File: config.mk
export PLATFORM = asap7
export DESIGN_NAME = frame_pad_gen
export DESIGN_NICKNAME = d
export VERILOG_FILES = /design/src/rtl/isp_pkg.sv /design/src/rtl/pad_counter.sv /design/src/rtl/frame_pad_gen.sv
export SDC_FILE = /design/constraint.sdc
export NUM_CORES = 1
export LEC_CHECK = 0
export ABC_AREA = 1
export BUFFER_PORTS_ARGS = -buffer_cell BUFx2_ASAP7_75t_R
export CAP_MARGIN = 5
export CORE_UTILIZATION = 40
export CORNER = BC
export DETAILED_ROUTE_END_ITERATION = 10
export SLEW_MARGIN = 0
export SYNTH_ARGS = -nofsm -noshare
export SYNTH_HDL_FRONTEND = slang
export SYNTH_HIERARCHICAL = 1
export SYNTH_MINIMUM_KEEP_SIZE = 0
export SYNTH_SLANG_ARGS = --single-unit
File: constraint.sdc
# times in ps, capacitances in fF
create_clock -name clk -period 758 [get_ports clk]
set_input_delay 227.4 -clock clk [delete_from_list [all_inputs] [get_ports clk]]
set_output_delay 227.4 -clock clk [all_outputs]
set_load 0.5 [all_outputs]
File: src/rtl/isp_pkg.sv
// Shared ISP definitions: padding FSM states, pad mode encodings and kernel border helper.
package isp_pkg;

    typedef enum logic [2:0] {
        ST_IDLE,
        ST_TOP,
        ST_LEFT,
        ST_BODY,
        ST_RIGHT,
        ST_BOTTOM,
        ST_DONE
    } pad_state_t;

    typedef enum logic [1:0] {
        MODE_ZERO  = 2'd0,
        MODE_CONST = 2'd1,
        MODE_REPL  = 2'd2,
        MODE_RSVD  = 2'd3
    } pad_mode_t;

    function automatic int border_of(input int kernel_size);
        return (kernel_size - 1) / 2;
    endfunction

endpackage

File: src/rtl/pad_counter.sv
// x/y raster position counter over the padded frame; wraps both axes to 0 at frame end.
module pad_counter #(
    parameter int PW = 6,
    parameter int PH = 5,
    parameter int XW = $clog2(PW),
    parameter int YW = $clog2(PH)
) (
    input  logic          clk,
    input  logic          reset,
    input  logic          clr,
    input  logic          inc,
    output logic [XW-1:0] x,
    output logic [YW-1:0] y,
    output logic          x_last,
    output logic          y_last
);

    logic [XW-1:0] x_q, x_d;
    logic [YW-1:0] y_q, y_d;

    assign x      = x_q;
    assign y      = y_q;
    assign x_last = (x_q == XW'(PW - 1));
    assign y_last = (y_q == YW'(PH - 1));

    always_comb begin
        x_d = x_q;
        y_d = y_q;
        if (clr) begin
            x_d = '0;
            y_d = '0;
        end else if (inc) begin
            if (x_last) begin
                x_d = '0;
                y_d = y_last ? '0 : y_q + YW'(1);
            end else begin
                x_d = x_q + XW'(1);
            end
        end
    end

    always_ff @(posedge clk) begin
        if (!reset) begin
            x_q <= '0;
            y_q <= '0;
        end else begin
            x_q <= x_d;
            y_q <= y_d;
        end
    end

endmodule

File: src/rtl/frame_pad_gen.sv
// Border padding generator: wraps a WIDTH x HEIGHT pixel stream with BORDER pad pixels on every side.
// Horizontal replicate padding (mode 2) is built only when PAD_REPLICATE_EN is defined.
//
//   state  | meaning
//   IDLE   | waiting for newFrame
//   TOP    | BORDER full rows of pad beats
//   LEFT   | BORDER pad beats at row start
//   BODY   | WIDTH active pixels passed through
//   RIGHT  | BORDER pad beats at row end
//   BOTTOM | BORDER full rows of pad beats
//   DONE   | wait for last beat to drain, pulse oDone
module frame_pad_gen
    import isp_pkg::*;
#(
    parameter int WIDTH       = 1920,
    parameter int HEIGHT      = 1080,
    parameter int KERNEL_SIZE = 7,
    parameter int CHANNELS    = 3,
    parameter int DW          = 8
) (
    input  logic                   clk,
    input  logic                   reset,
    input  logic                   newFrame,
    input  logic [1:0]             mode,
    input  logic [CHANNELS*DW-1:0] padValue,
    input  logic                   iValid,
    input  logic [CHANNELS*DW-1:0] iData,
    output logic                   oReady,
    output logic                   oValid,
    output logic [CHANNELS*DW-1:0] oData,
    input  logic                   iReady,
    output logic                   oSof,
    output logic                   oEol,
    output logic                   oDone
);

    localparam int BORDER = border_of(KERNEL_SIZE);
    localparam int PW     = WIDTH + 2 * BORDER;
    localparam int PH     = HEIGHT + 2 * BORDER;
    localparam int XW     = $clog2(PW);
    localparam int YW     = $clog2(PH);
    localparam int PXW    = CHANNELS * DW;

    pad_state_t     state_q, state_d;
    pad_mode_t      mode_q, mode_d;
    logic [PXW-1:0] pad_val_q, pad_val_d;
    logic           out_valid_q, out_valid_d;
    logic [PXW-1:0] out_data_q, out_data_d;
    logic           out_sof_q, out_sof_d;
    logic           out_eol_q, out_eol_d;

`ifdef PAD_REPLICATE_EN
    logic [PXW-1:0] left_pix_q, left_pix_d;
    logic           left_have_q, left_have_d;
    logic [PXW-1:0] right_pix_q, right_pix_d;
    logic           repl;
`endif

    logic           cnt_clr, cnt_inc;
    logic [XW-1:0]  x;
    logic [YW-1:0]  y;
    logic           x_last, y_last;
    logic           load, emit, in_ready, done;
    logic [PXW-1:0] emit_val, pad_fill;

    pad_counter #(
        .PW(PW),
        .PH(PH),
        .XW(XW),
        .YW(YW)
    ) u_cnt (
        .clk   (clk),
        .reset (reset),
        .clr   (cnt_clr),
        .inc   (cnt_inc),
        .x     (x),
        .y     (y),
        .x_last(x_last),
        .y_last(y_last)
    );

    assign oReady = in_ready;
    assign oValid = out_valid_q;
    assign oData  = out_data_q;
    assign oSof   = out_sof_q;
    assign oEol   = out_eol_q;
    assign oDone  = done;

    always_comb begin
        state_d     = state_q;
        mode_d      = mode_q;
        pad_val_d   = pad_val_q;
        out_valid_d = out_valid_q;
        out_data_d  = out_data_q;
        out_sof_d   = out_sof_q;
        out_eol_d   = out_eol_q;
        cnt_clr     = 1'b0;
        cnt_inc     = 1'b0;
        in_ready    = 1'b0;
        done        = 1'b0;
        emit        = 1'b0;
        emit_val    = '0;
`ifdef PAD_REPLICATE_EN
        left_pix_d  = left_pix_q;
        left_have_d = left_have_q;
        right_pix_d = right_pix_q;
        repl        = (mode_q == MODE_REPL);
`endif

        // The output register accepts a new beat when empty or when its beat leaves this cycle.
        load     = !out_valid_q || iReady;
        pad_fill = (mode_q == MODE_CONST) ? pad_val_q : '0;
        if (out_valid_q && iReady) begin
            out_valid_d = 1'b0;
        end

        case (state_q)
            ST_IDLE: begin
                if (newFrame) begin
                    state_d   = ST_TOP;
                    pad_val_d = padValue;
                    cnt_clr   = 1'b1;
                    case (mode)
                        2'd1:    mode_d = MODE_CONST;
`ifdef PAD_REPLICATE_EN
                        2'd2:    mode_d = MODE_REPL;
`endif
                        default: mode_d = MODE_ZERO;
                    endcase
                end
            end
            ST_TOP: begin
                if (load) begin
                    emit     = 1'b1;
                    emit_val = pad_fill;
                    if (x_last && y == YW'(BORDER - 1)) begin
                        state_d = ST_LEFT;
                    end
                end
            end
            ST_LEFT: begin
`ifdef PAD_REPLICATE_EN
                // Replicate peeks the pending first pixel; it is consumed later in BODY.
                if (repl && !left_have_q && iValid) begin
                    left_pix_d  = iData;
                    left_have_d = 1'b1;
                end
                if (load && (!repl || left_have_q || iValid)) begin
                    emit     = 1'b1;
                    emit_val = !repl ? pad_fill : (left_have_q ? left_pix_q : iData);
                    if (x == XW'(BORDER - 1)) begin
                        state_d = ST_BODY;
                    end
                end
`else
                if (load) begin
                    emit     = 1'b1;
                    emit_val = pad_fill;
                    if (x == XW'(BORDER - 1)) begin
                        state_d = ST_BODY;
                    end
                end
`endif
            end
            ST_BODY: begin
                in_ready = load;
                if (iValid && load) begin
                    emit     = 1'b1;
                    emit_val = iData;
`ifdef PAD_REPLICATE_EN
                    right_pix_d = iData;
`endif
                    if (x == XW'(BORDER + WIDTH - 1)) begin
                        state_d = ST_RIGHT;
                    end
                end
            end
            ST_RIGHT: begin
                if (load) begin
                    emit     = 1'b1;
`ifdef PAD_REPLICATE_EN
                    emit_val = repl ? right_pix_q : pad_fill;
`else
                    emit_val = pad_fill;
`endif
                    if (x_last) begin
`ifdef PAD_REPLICATE_EN
                        left_have_d = 1'b0;
`endif
                        state_d = (y == YW'(BORDER + HEIGHT - 1)) ? ST_BOTTOM : ST_LEFT;
                    end
                end
            end
            ST_BOTTOM: begin
                if (load) begin
                    emit     = 1'b1;
                    emit_val = pad_fill;
                    if (x_last && y_last) begin
                        state_d = ST_DONE;
                    end
                end
            end
            ST_DONE: begin
                if (!out_valid_q) begin
                    done    = 1'b1;
                    state_d = ST_IDLE;
                end
            end
            default: state_d = ST_IDLE;
        endcase

        if (emit) begin
            out_valid_d = 1'b1;
            out_data_d  = emit_val;
            out_sof_d   = (x == '0) && (y == '0);
            out_eol_d   = x_last;
            cnt_inc     = 1'b1;
        end
    end

    always_ff @(posedge clk) begin
        if (!reset) begin
            state_q     <= ST_IDLE;
            mode_q      <= MODE_ZERO;
            pad_val_q   <= '0;
            out_valid_q <= 1'b0;
            out_data_q  <= '0;
            out_sof_q   <= 1'b0;
            out_eol_q   <= 1'b0;
`ifdef PAD_REPLICATE_EN
            left_pix_q  <= '0;
            left_have_q <= 1'b0;
            right_pix_q <= '0;
`endif
        end else begin
            state_q     <= state_d;
            mode_q      <= mode_d;
            pad_val_q   <= pad_val_d;
            out_valid_q <= out_valid_d;
            out_data_q  <= out_data_d;
            out_sof_q   <= out_sof_d;
            out_eol_q   <= out_eol_d;
`ifdef PAD_REPLICATE_EN
            left_pix_q  <= left_pix_d;
            left_have_q <= left_have_d;
            right_pix_q <= right_pix_d;
`endif
        end
    end

endmodule
; Yosys cells after proc, flatten, opt, wreduce, memory -nomap -nowiden
; Index checks and enable logic that the tools add are counted.
[word_totals]
word_cells = 86
out_inout_bits = 29
regBits = 78
in_bits = 55
[classes]
eq_ne = 26
bitwise = 1
n_addsub = 2
n_reduce_logical = 16
n_mux = 32
[ops]
columns = operator, n
row1 = $mux W24, 3
row2 = $pmux W24 S2, 1
row3 = $eq A11 B11 Y1 const B, 4
row4 = $mux W3, 13
row5 = $ne A2 B2 Y1 const B, 12
row6 = $add A11 B1 Y11 const B, 2
row7 = $eq A11 B2 Y1 const B, 2
row8 = $logic_not A11 Y1, 2
row9 = $mux W11, 2
row10 = $pmux W3 S7, 1
row11 = $reduce_and A12 Y1, 1
row12 = $mux W1, 11
row13 = $eq A3 B3 Y1 const B, 3
row14 = $eq A3 B2 Y1 const B, 2
row15 = $logic_and A1 B1 Y1, 5
row16 = $eq A2 B1 Y1 const B, 2
row17 = $reduce_and A2 Y1, 2
row18 = $reduce_or A4 Y1, 1
row19 = $eq A3 B1 Y1 const B, 1
row20 = $logic_not A3 Y1, 1
row21 = $pmux W1 S2, 1
row22 = $reduce_bool A2 Y1, 1
row23 = $reduce_or A2 Y1, 1
row24 = $logic_not A1 Y1, 1
row25 = other kinds (2), 2

; Depth between registers and ports, before layout
; Gate-level depths: netlist of run 1.
[depth]
ltp_word = 7
ltp_mapped = 17
mapped_depth_nobuf = 16

; Hierarchy
; The synthesis of run 1 kept the hierarchy.
[by_module_without_submodules]
columns = mod, cells_each, instances, seq_area_each_um2, area_each_um2
row1 = frame_pad_gen, 356, 1, 16.038, 43.959
row2 = pad_counter, 203, 1, 6.415, 23.882

; Least setup slack after synthesis of run 1
; No wires, ideal clock.
[synth_timing]
kind = input port to output port
from = in iReady
to = out oReady
setup_slack_ps = 264.2
path_stages = 3
arrival_ps = 266.4
cell_sequence = NOR2x1 -> INVx1 -> AND2x2
[synth_via]
elab_chain_len = 2
[synth_lines]
columns = item, line_no
row1 = "start, declared", frame_pad_gen.sv:31  ; input logic iReady,
row2 = $logic_or A1 B1 Y1, frame_pad_gen.sv:111  ; load = !out_valid_q || iReady;
row3 = $mux W1, frame_pad_gen.sv:117  ; case (state_q)
row4 = "end, declared", frame_pad_gen.sv:28  ; output logic oReady,
; No other way between the ends.

; Worst setup path after layout of run 1
; Ends and elaborated chain as after synthesis.

==> results of run 1 <==
## report_power, final
part / internal, W / switching, W
Combinational: 0.0000727 / 0.000123
Sequential: 0.000197 / 0.0000217
Clock: 0.0000746 / 0.0000579
Total: 0.000344 / 0.000202
## synthesized netlist by cell type, drive strengths merged
| library cell | count |
|---|---|
| AO21 | 3 |
| AND3 | 21 |
| AND4 | 1 |
| XNOR2 | 1 |
| OA211 | 26 |
| DFFHQN | 77 |
| NOR2 | 59 |
| AOI211 | 2 |
| NAND2 | 139 |
| AND2 | 10 |
| NOR3 | 7 |
| OA21 | 27 |
| INV | 89 |
| OR2 | 3 |
| NAND3 | 13 |
| XOR2 | 5 |
| OAI21 | 11 |
| OR3 | 1 |
| AOI21 | 43 |
| BUF | 21 |
## kinds of logic (layout without fill, tap and decap cells)
kind of cell,after synthesis,in the layout
simple gates,254,254
compound gates,112,112
buf+inv,110,189
flops,77,77
xor+xnor,6,6
## worst max-delay path by stage
stage / start / end / cells after the start
2_1_floorplan: iReady / oReady / 3
3_3_place_gp: iReady / oReady / 5
3_5_place_dp: iReady / oReady / 5
4_1_cts: iReady / oReady / 5
5_1_grt: iReady / oReady / 5
6_report: iReady / oReady / 5
## per-stage QoR
step | std cells | util | cell area [sq um] | hold slack, ps | setup slack (ps)
after floorplan | 559 | - | 67.84 | 39.05 | 264.2
after global placement | 717 | 0.4535 | 74.58 | 40.52 | 230.2
after detailed placement | 717 | 0.4535 | 74.58 | 40.57 | 230.8
after CTS | 732 | 0.4673 | 76.85 | 40.97 | 230.5
after global routing | 732 | 0.4673 | 76.85 | 43.08 | 226.0
final | 732 | 0.4673 | 76.85 | 40.45 | 230.7
## cell type report
cell class,instances,area [sq um]
Sequential cell,77,22.45
Inverter,89,4.505
Clock inverter,3,0.2479
Timing Repair Buffer,85,6.226
Fill cell,878,87.61
Multi-Input combinational cell,372,38.65
Tap cell,94,2.741
Clock buffer,12,2.027
## metal layers
layer  track usage  up-vias
M7               0        -
M6               0        0
M5         0.02353        0
M4         0.02122       49
M3          0.1438      193
M2          0.1624     2408
M1               -     1902
## state kept, by name, summed over array words and instances, names as in the netlist
register / cells
mode_q: 1
oData: 24
oEol: 1
oSof: 1
oValid: 1
pad_val_q: 24
state_q: 3
u_cnt/x: 11
u_cnt/y: 11
==> results.md, run 1 <==
* Outcome: finished clean
* Tmin final at 527.3 ps
* Worst setup path category: input pin to output pin
* # DRC at 0
* Worst Path Buf+Inv at 3
* Num ports at 84
* PortBufs at 83
* DR vias/cell at 6.219
* Pwr Total at 0.0005462 W
* Commonest cells after routing, fill and taps aside: NAND2x1 (130), BUFx2 (83), DFFHQNx1 (77)
* Critical Path Max Stage Delay at 17 ps
* CP delay by family, top: buffers and inverters
* Setup TNS at 0 ps
* Worst-Skew Late Latency at slightly below 50 ps
* Unique masters post-synth at 32
* Layout cell share with drive strength beyond 1 at 0.3354
* WL M4 at about 87 um
* CP dominant cell by count: BUFx2
* Overflow after GRT at 0
* M3 Wirelength at 606 um
* Area Growth Syn to Fin at 13.28%
* Share of the synthesized area in the top cell type at 0.3310
* Clk sinks at 77
* Critical path arrival at 300 ps
* Worst flop-to-flop path endpoint: u_cnt/x[9]
* Hold Startpoint: oSof
* Final wirelength at between 1000 and 1500 um
* VDD IR-drop max at 1.783 mV
* Max Slew Vio Count at 0
* CP cell instances: BUFx2 > NOR2x1 > INVx1 > AND2x2 > BUFx2
* Vias in the first global route at 4541
* Antenna Nets Post-Route at 0
* R2r startpoint: state_q[2]
* Final RePlAce weighted congestion at 0.5403
* H-tree Lvls at 3
* Slowest cell on the critical path: AND2x2
* Core area at 164.5 sq um
* GRT Total Usage at 0.07208
* Commonest non-fill, non-tap cell in the layout: NAND2x1
* Max layer used: M5
* Worst Tran Pin Value at 141.1 ps
* Post-CTS Setup Bufs at 0
* Max-cap violations at 0
* XOR/XNOR share of the synthesized area at 0.01418
* Reg clk slew, reported paths at 19 ps
* Final #Nets at ~690
* Slew headroom at 0.5592
* Simple-gate share of the synthesized area at 0.3684
* M2 WL at 543 um
* Synth area leaders: DFFHQNx1 (33%), NAND2x1 (17%), AOI21x1 (7.4%)
* Final Cycle Share at 0.6957
* Power Density at around 7100 mW/mm^2
* Mapped Nets at 614
* Adder-cell share of the synthesized area at 0
* Ant. Diodes at 0
* CP required at 531 ps
* Routed WL per cell at 1.757 um
* Initial Util at 0.4125
* RSZ-0062 raised after global routing: no
* Hold_buf cts at 0
* Sequential share of the synthesized area at 0.3310
* Worst reg-to-reg path cell count at 9
* Compound-Gate Fraction of Synth Area at 0.1872
* Syn_area_per_cell at 0.1214 sq um
* Final setup fails at 0
* First-pass GRT wire length at 2122 um
* Longest Clk Path Bufs at 2
* Largest area contributor in the netlist: DFFHQNx1
* Yosys Warn Count at 33
* Largest net degree at the start of global routing at 51
* Total CTS buffers at 9
* Main combinational cell family by area after synthesis: simple AND/OR/NAND/NOR gates
* Min-delay worst type: flip-flop to flip-flop
* Final Skew at around 3 ps
* Die Ht at 15.02 um
* TritonRoute pass-1 iters at 2
* CTS root buf: BUFx4
* Pleak at 49.27 nW
* Crit end category: output pin
* Vias post-DR at 4552
* Mapped Cells at ~560
* Post-Syn Area at 67.84 sq um
* Post-cts resize count at 0
* CTS tree: built
* Worst R2R Setup Slack at 415 ps
* DPL Wire Length at 946.4 um
* Fmax at 1896 MHz
* Standard-cell rows at 47
* Worst-path maximum fanout at 4
* Hold depth at 1
* Die width at 15.02 um
* CP Launch Type: input pin
* Seq cells post-synth at 77
* Hold Vio Cnt, Final at 0
* Die area at 225.7 sq um
* Detailed Route Iter0 Violations at 100
* Hold endpoint: oSof
No activity file was read; power rests on OpenSTA's default activity.
==> run 2: changes to the inputs <==
==> constraint.sdc (replaced) <==
# times in ps, capacitances in fF
create_clock -name clk -period 460 [get_ports clk]
set_input_delay 138 -clock clk [delete_from_list [all_inputs] [get_ports clk]]
set_output_delay 138 -clock clk [all_outputs]
set_load 0.5 [all_outputs]
==> run 2 against run 1 <==
  * Critical path depth unchanged
  * Core utilization is 0.098 points lower
  * Clock skew increased by 0.23 ps
  * Combinational power rose by 65%
  * Die area unchanged
  * Clock power rose by 48%
  * Setup slack worse by 120 ps
  * Hold slack better by 0.21 ps
  * Critical path type unchanged
  * Critical endpoint unchanged
  * Largest power group unchanged
  * Highest routed layer unchanged
==> results.md, run 2 (synthesis results as in run 1) <==
* Hold depth at 1
* Num ports at 84
* Max-cap violations at 0
* Filler instances at 874
* Setup TNS at 0 ps
* Psw at about 0.00033 W
* Max Slew Vio Count at 0
* Hold_buf cts at 0
* Initial Util at 0.4125
* Total CTS buffers at 9
* Commonest non-fill, non-tap cell in the layout: NAND2x1
* Final RePlAce weighted congestion at 0.5397
* GRT Total Usage at 0.07404
* Reg clk slew, reported paths at approximately 18 ps
* Worst-path maximum fanout at 4
* PortBufs at 83
* Overflow after GRT at 0
* Die width at 15.02 um
* Outcome: finished clean
* TritonRoute pass-1 iters at 3
* Final #Nets at 690
* First-pass GRT wire length at between 2000 and 2500 um
* Crit end category: output pin
* Critical path arrival at 210 ps
* DR vias/cell at 6.287
* Worst reg-to-reg path cell count at 13
* Post-cts resize count at 0
* Final Skew at 3.266 ps
* VDD IR-drop max at approximately 3.7 mV
* Final Cycle Share at 0.7572
* Worst setup path category: input pin to output pin
* Clk sinks at 77
* H-tree Lvls at 3
* Power Density at 11450 mW/mm^2
* CP Launch Type: input pin
* RSZ-0062 raised after global routing: no
* CP required at 322 ps
* Die area at roughly 230 sq um
* Antenna Nets Post-Route at 0
* Largest net degree at the start of global routing at 50
* Core area at roughly 160 sq um
* Final setup fails at 0
* Hold Vio Cnt, Final at 0
* Detailed Route Iter0 Violations at 70
* Area Growth Syn to Fin at 13.04%
* Min-delay worst type: flip-flop to flip-flop
* Vias post-DR at 4615
* CTS tree: built
* Final wirelength at roughly 1300 um
* Sequential share of power at 0.410
* Routed WL per cell at approximately 1.8 um
* Layout cell share with drive strength beyond 1 at 0.3375
* Ant. Diodes at 0
* Slew headroom at 0.6395
* Sw frac at 0.3814
* # DRC at 0
* Pleak at 49.05 nW
* Power share of the combinational group at 0.365
* Int Pwr at 0.0005430 W
* Longest Clk Path Bufs at 2
* DPL Wire Length at 972 um
* Hold_ws at 40.67 ps
* Worst Tran Pin Value at about 120 ps
* Tmin final at 348.3 ps
* Standard-cell rows at 47
* Commonest cells after routing, fill and taps aside: NAND2x1 (130), BUFx2 (85), DFFHQNx1 (77)
* Fmax at 2871 MHz
* Clk network pwr share at 0.225
* CTS root buf: BUFx4
* Worst-Skew Late Latency at around 48 ps
* Die Ht at 15.02 um
* Post-CTS Setup Bufs at 0
* Vias in the first global route at 4602
[run 2: changes by cell type in the layout (fill, tap and decap cells not counted)]
cell | before | now
INVx3 | 4 | 3
BUFx2 | 83 | 85
BUFx3 | 2 | 3
INVx6 | 2 | 3
BUFx24 | 2 | 1
[run 2: area by class of cell]
| class | count | area [sq um] | share of cell area |
|---|---|---|---|
| timing repair buffer | 86 | 6.313 | 0.08232 |
| clock buffer | 13 | 1.735 | 0.02262 |
| tap | 94 | 2.741 | 0.03574 |
| sequential | 77 | 22.45 | 0.2928 |
| clock inverter | 3 | 0.2916 | 0.003802 |
| inverter | 89 | 4.505 | 0.05875 |
| multi-input combinational | 372 | 38.65 | 0.5040 |
[run 2: layer usage]
layer	track usage	wire (um)	part of all wire
M2	0.1748	574	0.44
M3	0.1398	597	0.45
M4	0.01862	85	0.065
M5	0.02913	54	0.041
M6	0	0	0
M7	0	0	0
[run 2: metrics by stage]
stage	cells	utilization	worst slack, ps	instance area, sq um	total power [W]
6_report	734	0.4663	111.7	76.69	0.0008778
5_1_grt	734	0.4663	107.1	76.69	0.0009097
4_1_cts	734	0.4663	111.0	76.69	0.0008842
3_5_place_dp	718	0.4540	95.75	74.66	0.0006922
3_3_place_gp	718	0.4540	100.7	74.66	0.0006911
2_1_floorplan	559	-	119.8	67.84	0.0006778
[run 2: worst paths after layout]
path	slack, ps	to	start
max	112	oReady	iReady
min	41	oSof	oSof
max reg2reg	175	u_cnt/x[9]	state_q[2]
min reg2reg	41	oSof	oSof
[run 2: critical path, stage by stage]
cell	delay, ps
BUFx2	13
NOR2x1	14
INVx1	14
AND2x2	17
BUFx2	13
[run 2: power groups by stage]
| stage | clock network (W) | logic (W) | registers, W |
|---|---|---|---|
| after floorplan | 0 | 0.000319 | 0.000358 |
| after global placement | 0 | 0.000321 | 0.000370 |
| after detailed placement | 0 | 0.000322 | 0.000370 |
| after CTS | 0.000200 | 0.000324 | 0.000360 |
| after global routing | 0.000209 | 0.000338 | 0.000363 |
| final | 0.000197 | 0.000321 | 0.000360 |
==> run 3: changes to the inputs <==
--- a/config.mk
+++ b/config.mk
@@ -5,7 +5,7 @@
 export SDC_FILE = /design/constraint.sdc
 export NUM_CORES = 1
 export LEC_CHECK = 0
-export ABC_AREA = 1
+export ABC_AREA = 0
 export BUFFER_PORTS_ARGS = -buffer_cell BUFx2_ASAP7_75t_R
 export CAP_MARGIN = 5
 export CORE_UTILIZATION = 40
==> constraint.sdc (replaced) <==
# times in ps, capacitances in fF
create_clock -name clk -period 350 [get_ports clk]
set_input_delay 105 -clock clk [delete_from_list [all_inputs] [get_ports clk]]
set_output_delay 105 -clock clk [all_outputs]
set_load 0.5 [all_outputs]
==> run 3 against run 2 <==
  * Sequential share of layout area up 5.4 points
  * First-iteration DRC count up 37%
  * Global-route usage is 0.073 points higher
  * Hold slack improved by 8.3 ps
  * Core utilization grew 0.79 points
  * Critical endpoint is now u_cnt/x[10]
  * Largest cell class unchanged
  * Largest power group unchanged
  * Highest routed layer unchanged
==> results.md, run 3 <==
* Max-cap violations at 0
* Critical Path Max Stage Delay at approximately 66 ps
* GRT Total Usage at 0.07477
* M3 Wirelength at 522 um
* Final Util at 0.4742
* Hold_buf cts at 0
* Final #Nets at about 570
* Psw at 0.0003614 W
* M2 WL at ~470 um
* Synth area leaders: DFFHQNx1 (40%), OA211x2 (6.5%), OAI22x1 (6.2%)
* Critical Path Source: state_q[1]
* Pleak at 40.76 nW
* Critical path arrival at 341 ps
* Final wirelength at 1140 um
* VDD IR-drop max at 4.915 mV
* Routed WL per cell at between 1.5 and 2 um
* Area Growth Syn to Fin at 15.63%
* Post-Syn Area at 56.05 sq um
* H-tree Lvls at 3
* Worst-Skew Late Latency at 48 ps
* Unique masters post-synth at 32
* Synth cell count leaders: DFFHQNx1 (77), INVx1 (63), AND2x2 (35), NAND2x1 (35)
* Slew headroom at 0.6239
* PortBufs at 83
* Initial Util at 0.4101
* Hold Vio Cnt, Final at 0
* Commonest cells after routing, fill and taps aside: BUFx2 (85), DFFHQNx1 (77), INVx1 (63)
* Post-CTS Setup Bufs at 0
* Final Cycle Share at 0.8569
* Die Ht at 13.84 um
* Worst Tran Pin Value at between 100 and 150 ps
* Worst setup path end: u_cnt/x[10]
* DR vias/cell at 6.871
* WL M4 at 99 um
* Longest Clk Path Bufs at 2
* Yosys Warn Count at 33
* Post-cts resize count at 0
* Worst R2R Setup Slack at about 50 ps
* Setup TNS at 0 ps
* Die width at 13.84 um
* Clk sinks at 77
* CP required at 391 ps
* Overflow after GRT at 0
* Outcome: finished clean
* Tmin final at 299.9 ps
* Int Pwr at ~0.0007 W
* Mapped Nets at 494
* Commonest non-fill, non-tap cell in the layout: BUFx2
* Final RePlAce weighted congestion at around 0.57
* Reg clk slew, reported paths at ~18 ps
* Synth Flop Type: DFFHQNx1
* CTS root buf: BUFx4
* Final setup fails at 0
* CTS tree: built
* Num ports at 84
* Mapped Cells at about 440
* Vias in the first global route at 3949
* Largest net degree at the start of global routing at 55
* Async set-or-reset flop fraction in the synthesized netlist at 0
* Power share of the combinational group at 0.328
* Most numerous cell in the Yosys netlist: DFFHQNx1
* Worst setup path category: flip-flop to flip-flop
* R2r startpoint: state_q[1]
* Slowest cell on the critical path: DFFHQNx1
* Power Density at 16080 mW/mm^2
* CP cell instances: INVx1 > AND4x2 > AO21x1 > INVx1 > OR5x1 > OR3x1 > XNOR2x2 > AND2x2
* Worst flop-to-flop path endpoint: u_cnt/x[10]
* First-pass GRT wire length at between 1500 and 2000 um
* # DRC at 0
* Antenna Nets Post-Route at 0
* Core area at 136.7 sq um
* DPL Wire Length at 828.7 um
* Sw frac at 0.3467
* Detailed Route Iter0 Violations at 96
* Syn_area_per_cell at 0.1277 sq um
* Clk network pwr share at 0.231
* Worst-path maximum fanout at 12
* Final Skew at 3.036 ps
* Die area at 191.4 sq um
* Layout cell share with drive strength beyond 1 at 0.4258
* RSZ-0062 raised after global routing: no
* CP dominant cell by count: INVx1
* Fmax at about 3300 MHz
* Largest area contributor in the netlist: DFFHQNx1
* TritonRoute pass-1 iters at 4
* Sequential share of the synthesized area at 0.4006
* Sequential share of power at 0.441
* CP Launch Type: flip-flop
* Seq cells post-synth at between 70 and 80
* Ant. Diodes at 0
* Share of the synthesized area in the top cell type at 0.4006
* Min-delay worst type: flip-flop to flip-flop
* Max Slew Vio Count at 0
* Total CTS buffers at 9
* Standard-cell rows at 43
* Worst reg-to-reg path cell count at 8
* Hold depth at 2
* Crit end category: flip-flop
* Vias post-DR at 4157
==> run 3: changes by cell type after synthesis, sizes merged, moves of 24 or more <==
cell   change
OAI22     +24
AND2      +25
NAND2    -104
NOR2      -46
AOI21     -39
INV       -24
==> run 3: cell families after synthesis <==
group,Yosys count,synth area share
flip-flops,77,0.4006
buffers and inverters,89,0.08897
AND/OR/NAND/NOR,155,0.2562
XOR/XNOR,5,0.01431
AO/OA/AOI/OAI,113,0.2399
==> run 3: final cells by class <==
| cell class | instances | area, sq um |
|---|---|---|
| clock inverters | 2 | 0.1458 |
| inverters | 65 | 2.872 |
| flip-flops and latches | 77 | 22.45 |
| repair buffers | 88 | 6.488 |
| multi-input cells | 273 | 28.61 |
| fillers | 738 | 71.86 |
| well taps | 86 | 2.508 |
| clock buffers | 14 | 1.735 |
==> run 3: per-layer routing <==
| layer | global-route usage | up-vias | part of all wire |
|---|---|---|---|
| M1 | - | 1669 | - |
| M2 | 0.1635 | 2234 | 0.41 |
| M3 | 0.1358 | 196 | 0.46 |
| M4 | 0.03999 | 58 | 0.087 |
| M5 | 0.02968 | 0 | 0.045 |
| M6 | 0 | 0 | 0 |
| M7 | 0 | - | 0 |
==> run 3: power groups by stage <==
stage               Sequential (W)  Combinational (W)  Clock (W)
floorplan                 0.000464           0.000326          0
global placement          0.000473           0.000340          0
detailed placement        0.000473           0.000341          0
CTS                       0.000460           0.000342   0.000245
global route              0.000463           0.000360   0.000254
finish                    0.000460           0.000341   0.000241
==> run 3: how the worst min path moves through the flow <==
stage                from          to  slack (ps)
2_1_floorplan  u_cnt/x[9]  u_cnt/x[9]          46
3_3_place_gp   u_cnt/x[9]  u_cnt/x[9]          48
3_5_place_dp   u_cnt/x[9]  u_cnt/x[9]          49
4_1_cts        u_cnt/x[9]  u_cnt/x[9]          49
5_1_grt        u_cnt/x[9]  u_cnt/x[9]          52
6_report       u_cnt/x[9]  u_cnt/x[9]          49
==> run 3: stage by stage <==
stage / instance area (sq um) / hold WS [ps] / std cells / power (W) / setup WS, ps
CTS: 64.81 / 48.96 / 605 / 0.001047 / 51.95
global placement: 62.93 / 48.29 / 589 / 0.0008132 / 16.87
finish: 64.81 / 49.00 / 605 / 0.001042 / 50.10
floorplan: 56.05 / 46.08 / 439 / 0.0007900 / 3.541
global route: 64.81 / 51.89 / 605 / 0.001077 / 43.53
detailed placement: 62.93 / 48.59 / 589 / 0.0008137 / 15.50
==> run 3: critical path, delay by kind of cell, from the launching register on <==
| family | cells | cell delay [ps] |
|---|---|---|
| AND/OR/NAND/NOR | 4 | 132 |
| flip-flops | 1 | 66 |
| buffers and inverters | 2 | 56 |
| XOR/XNOR | 1 | 22 |
| AO/OA/AOI/OAI | 1 | 15 |
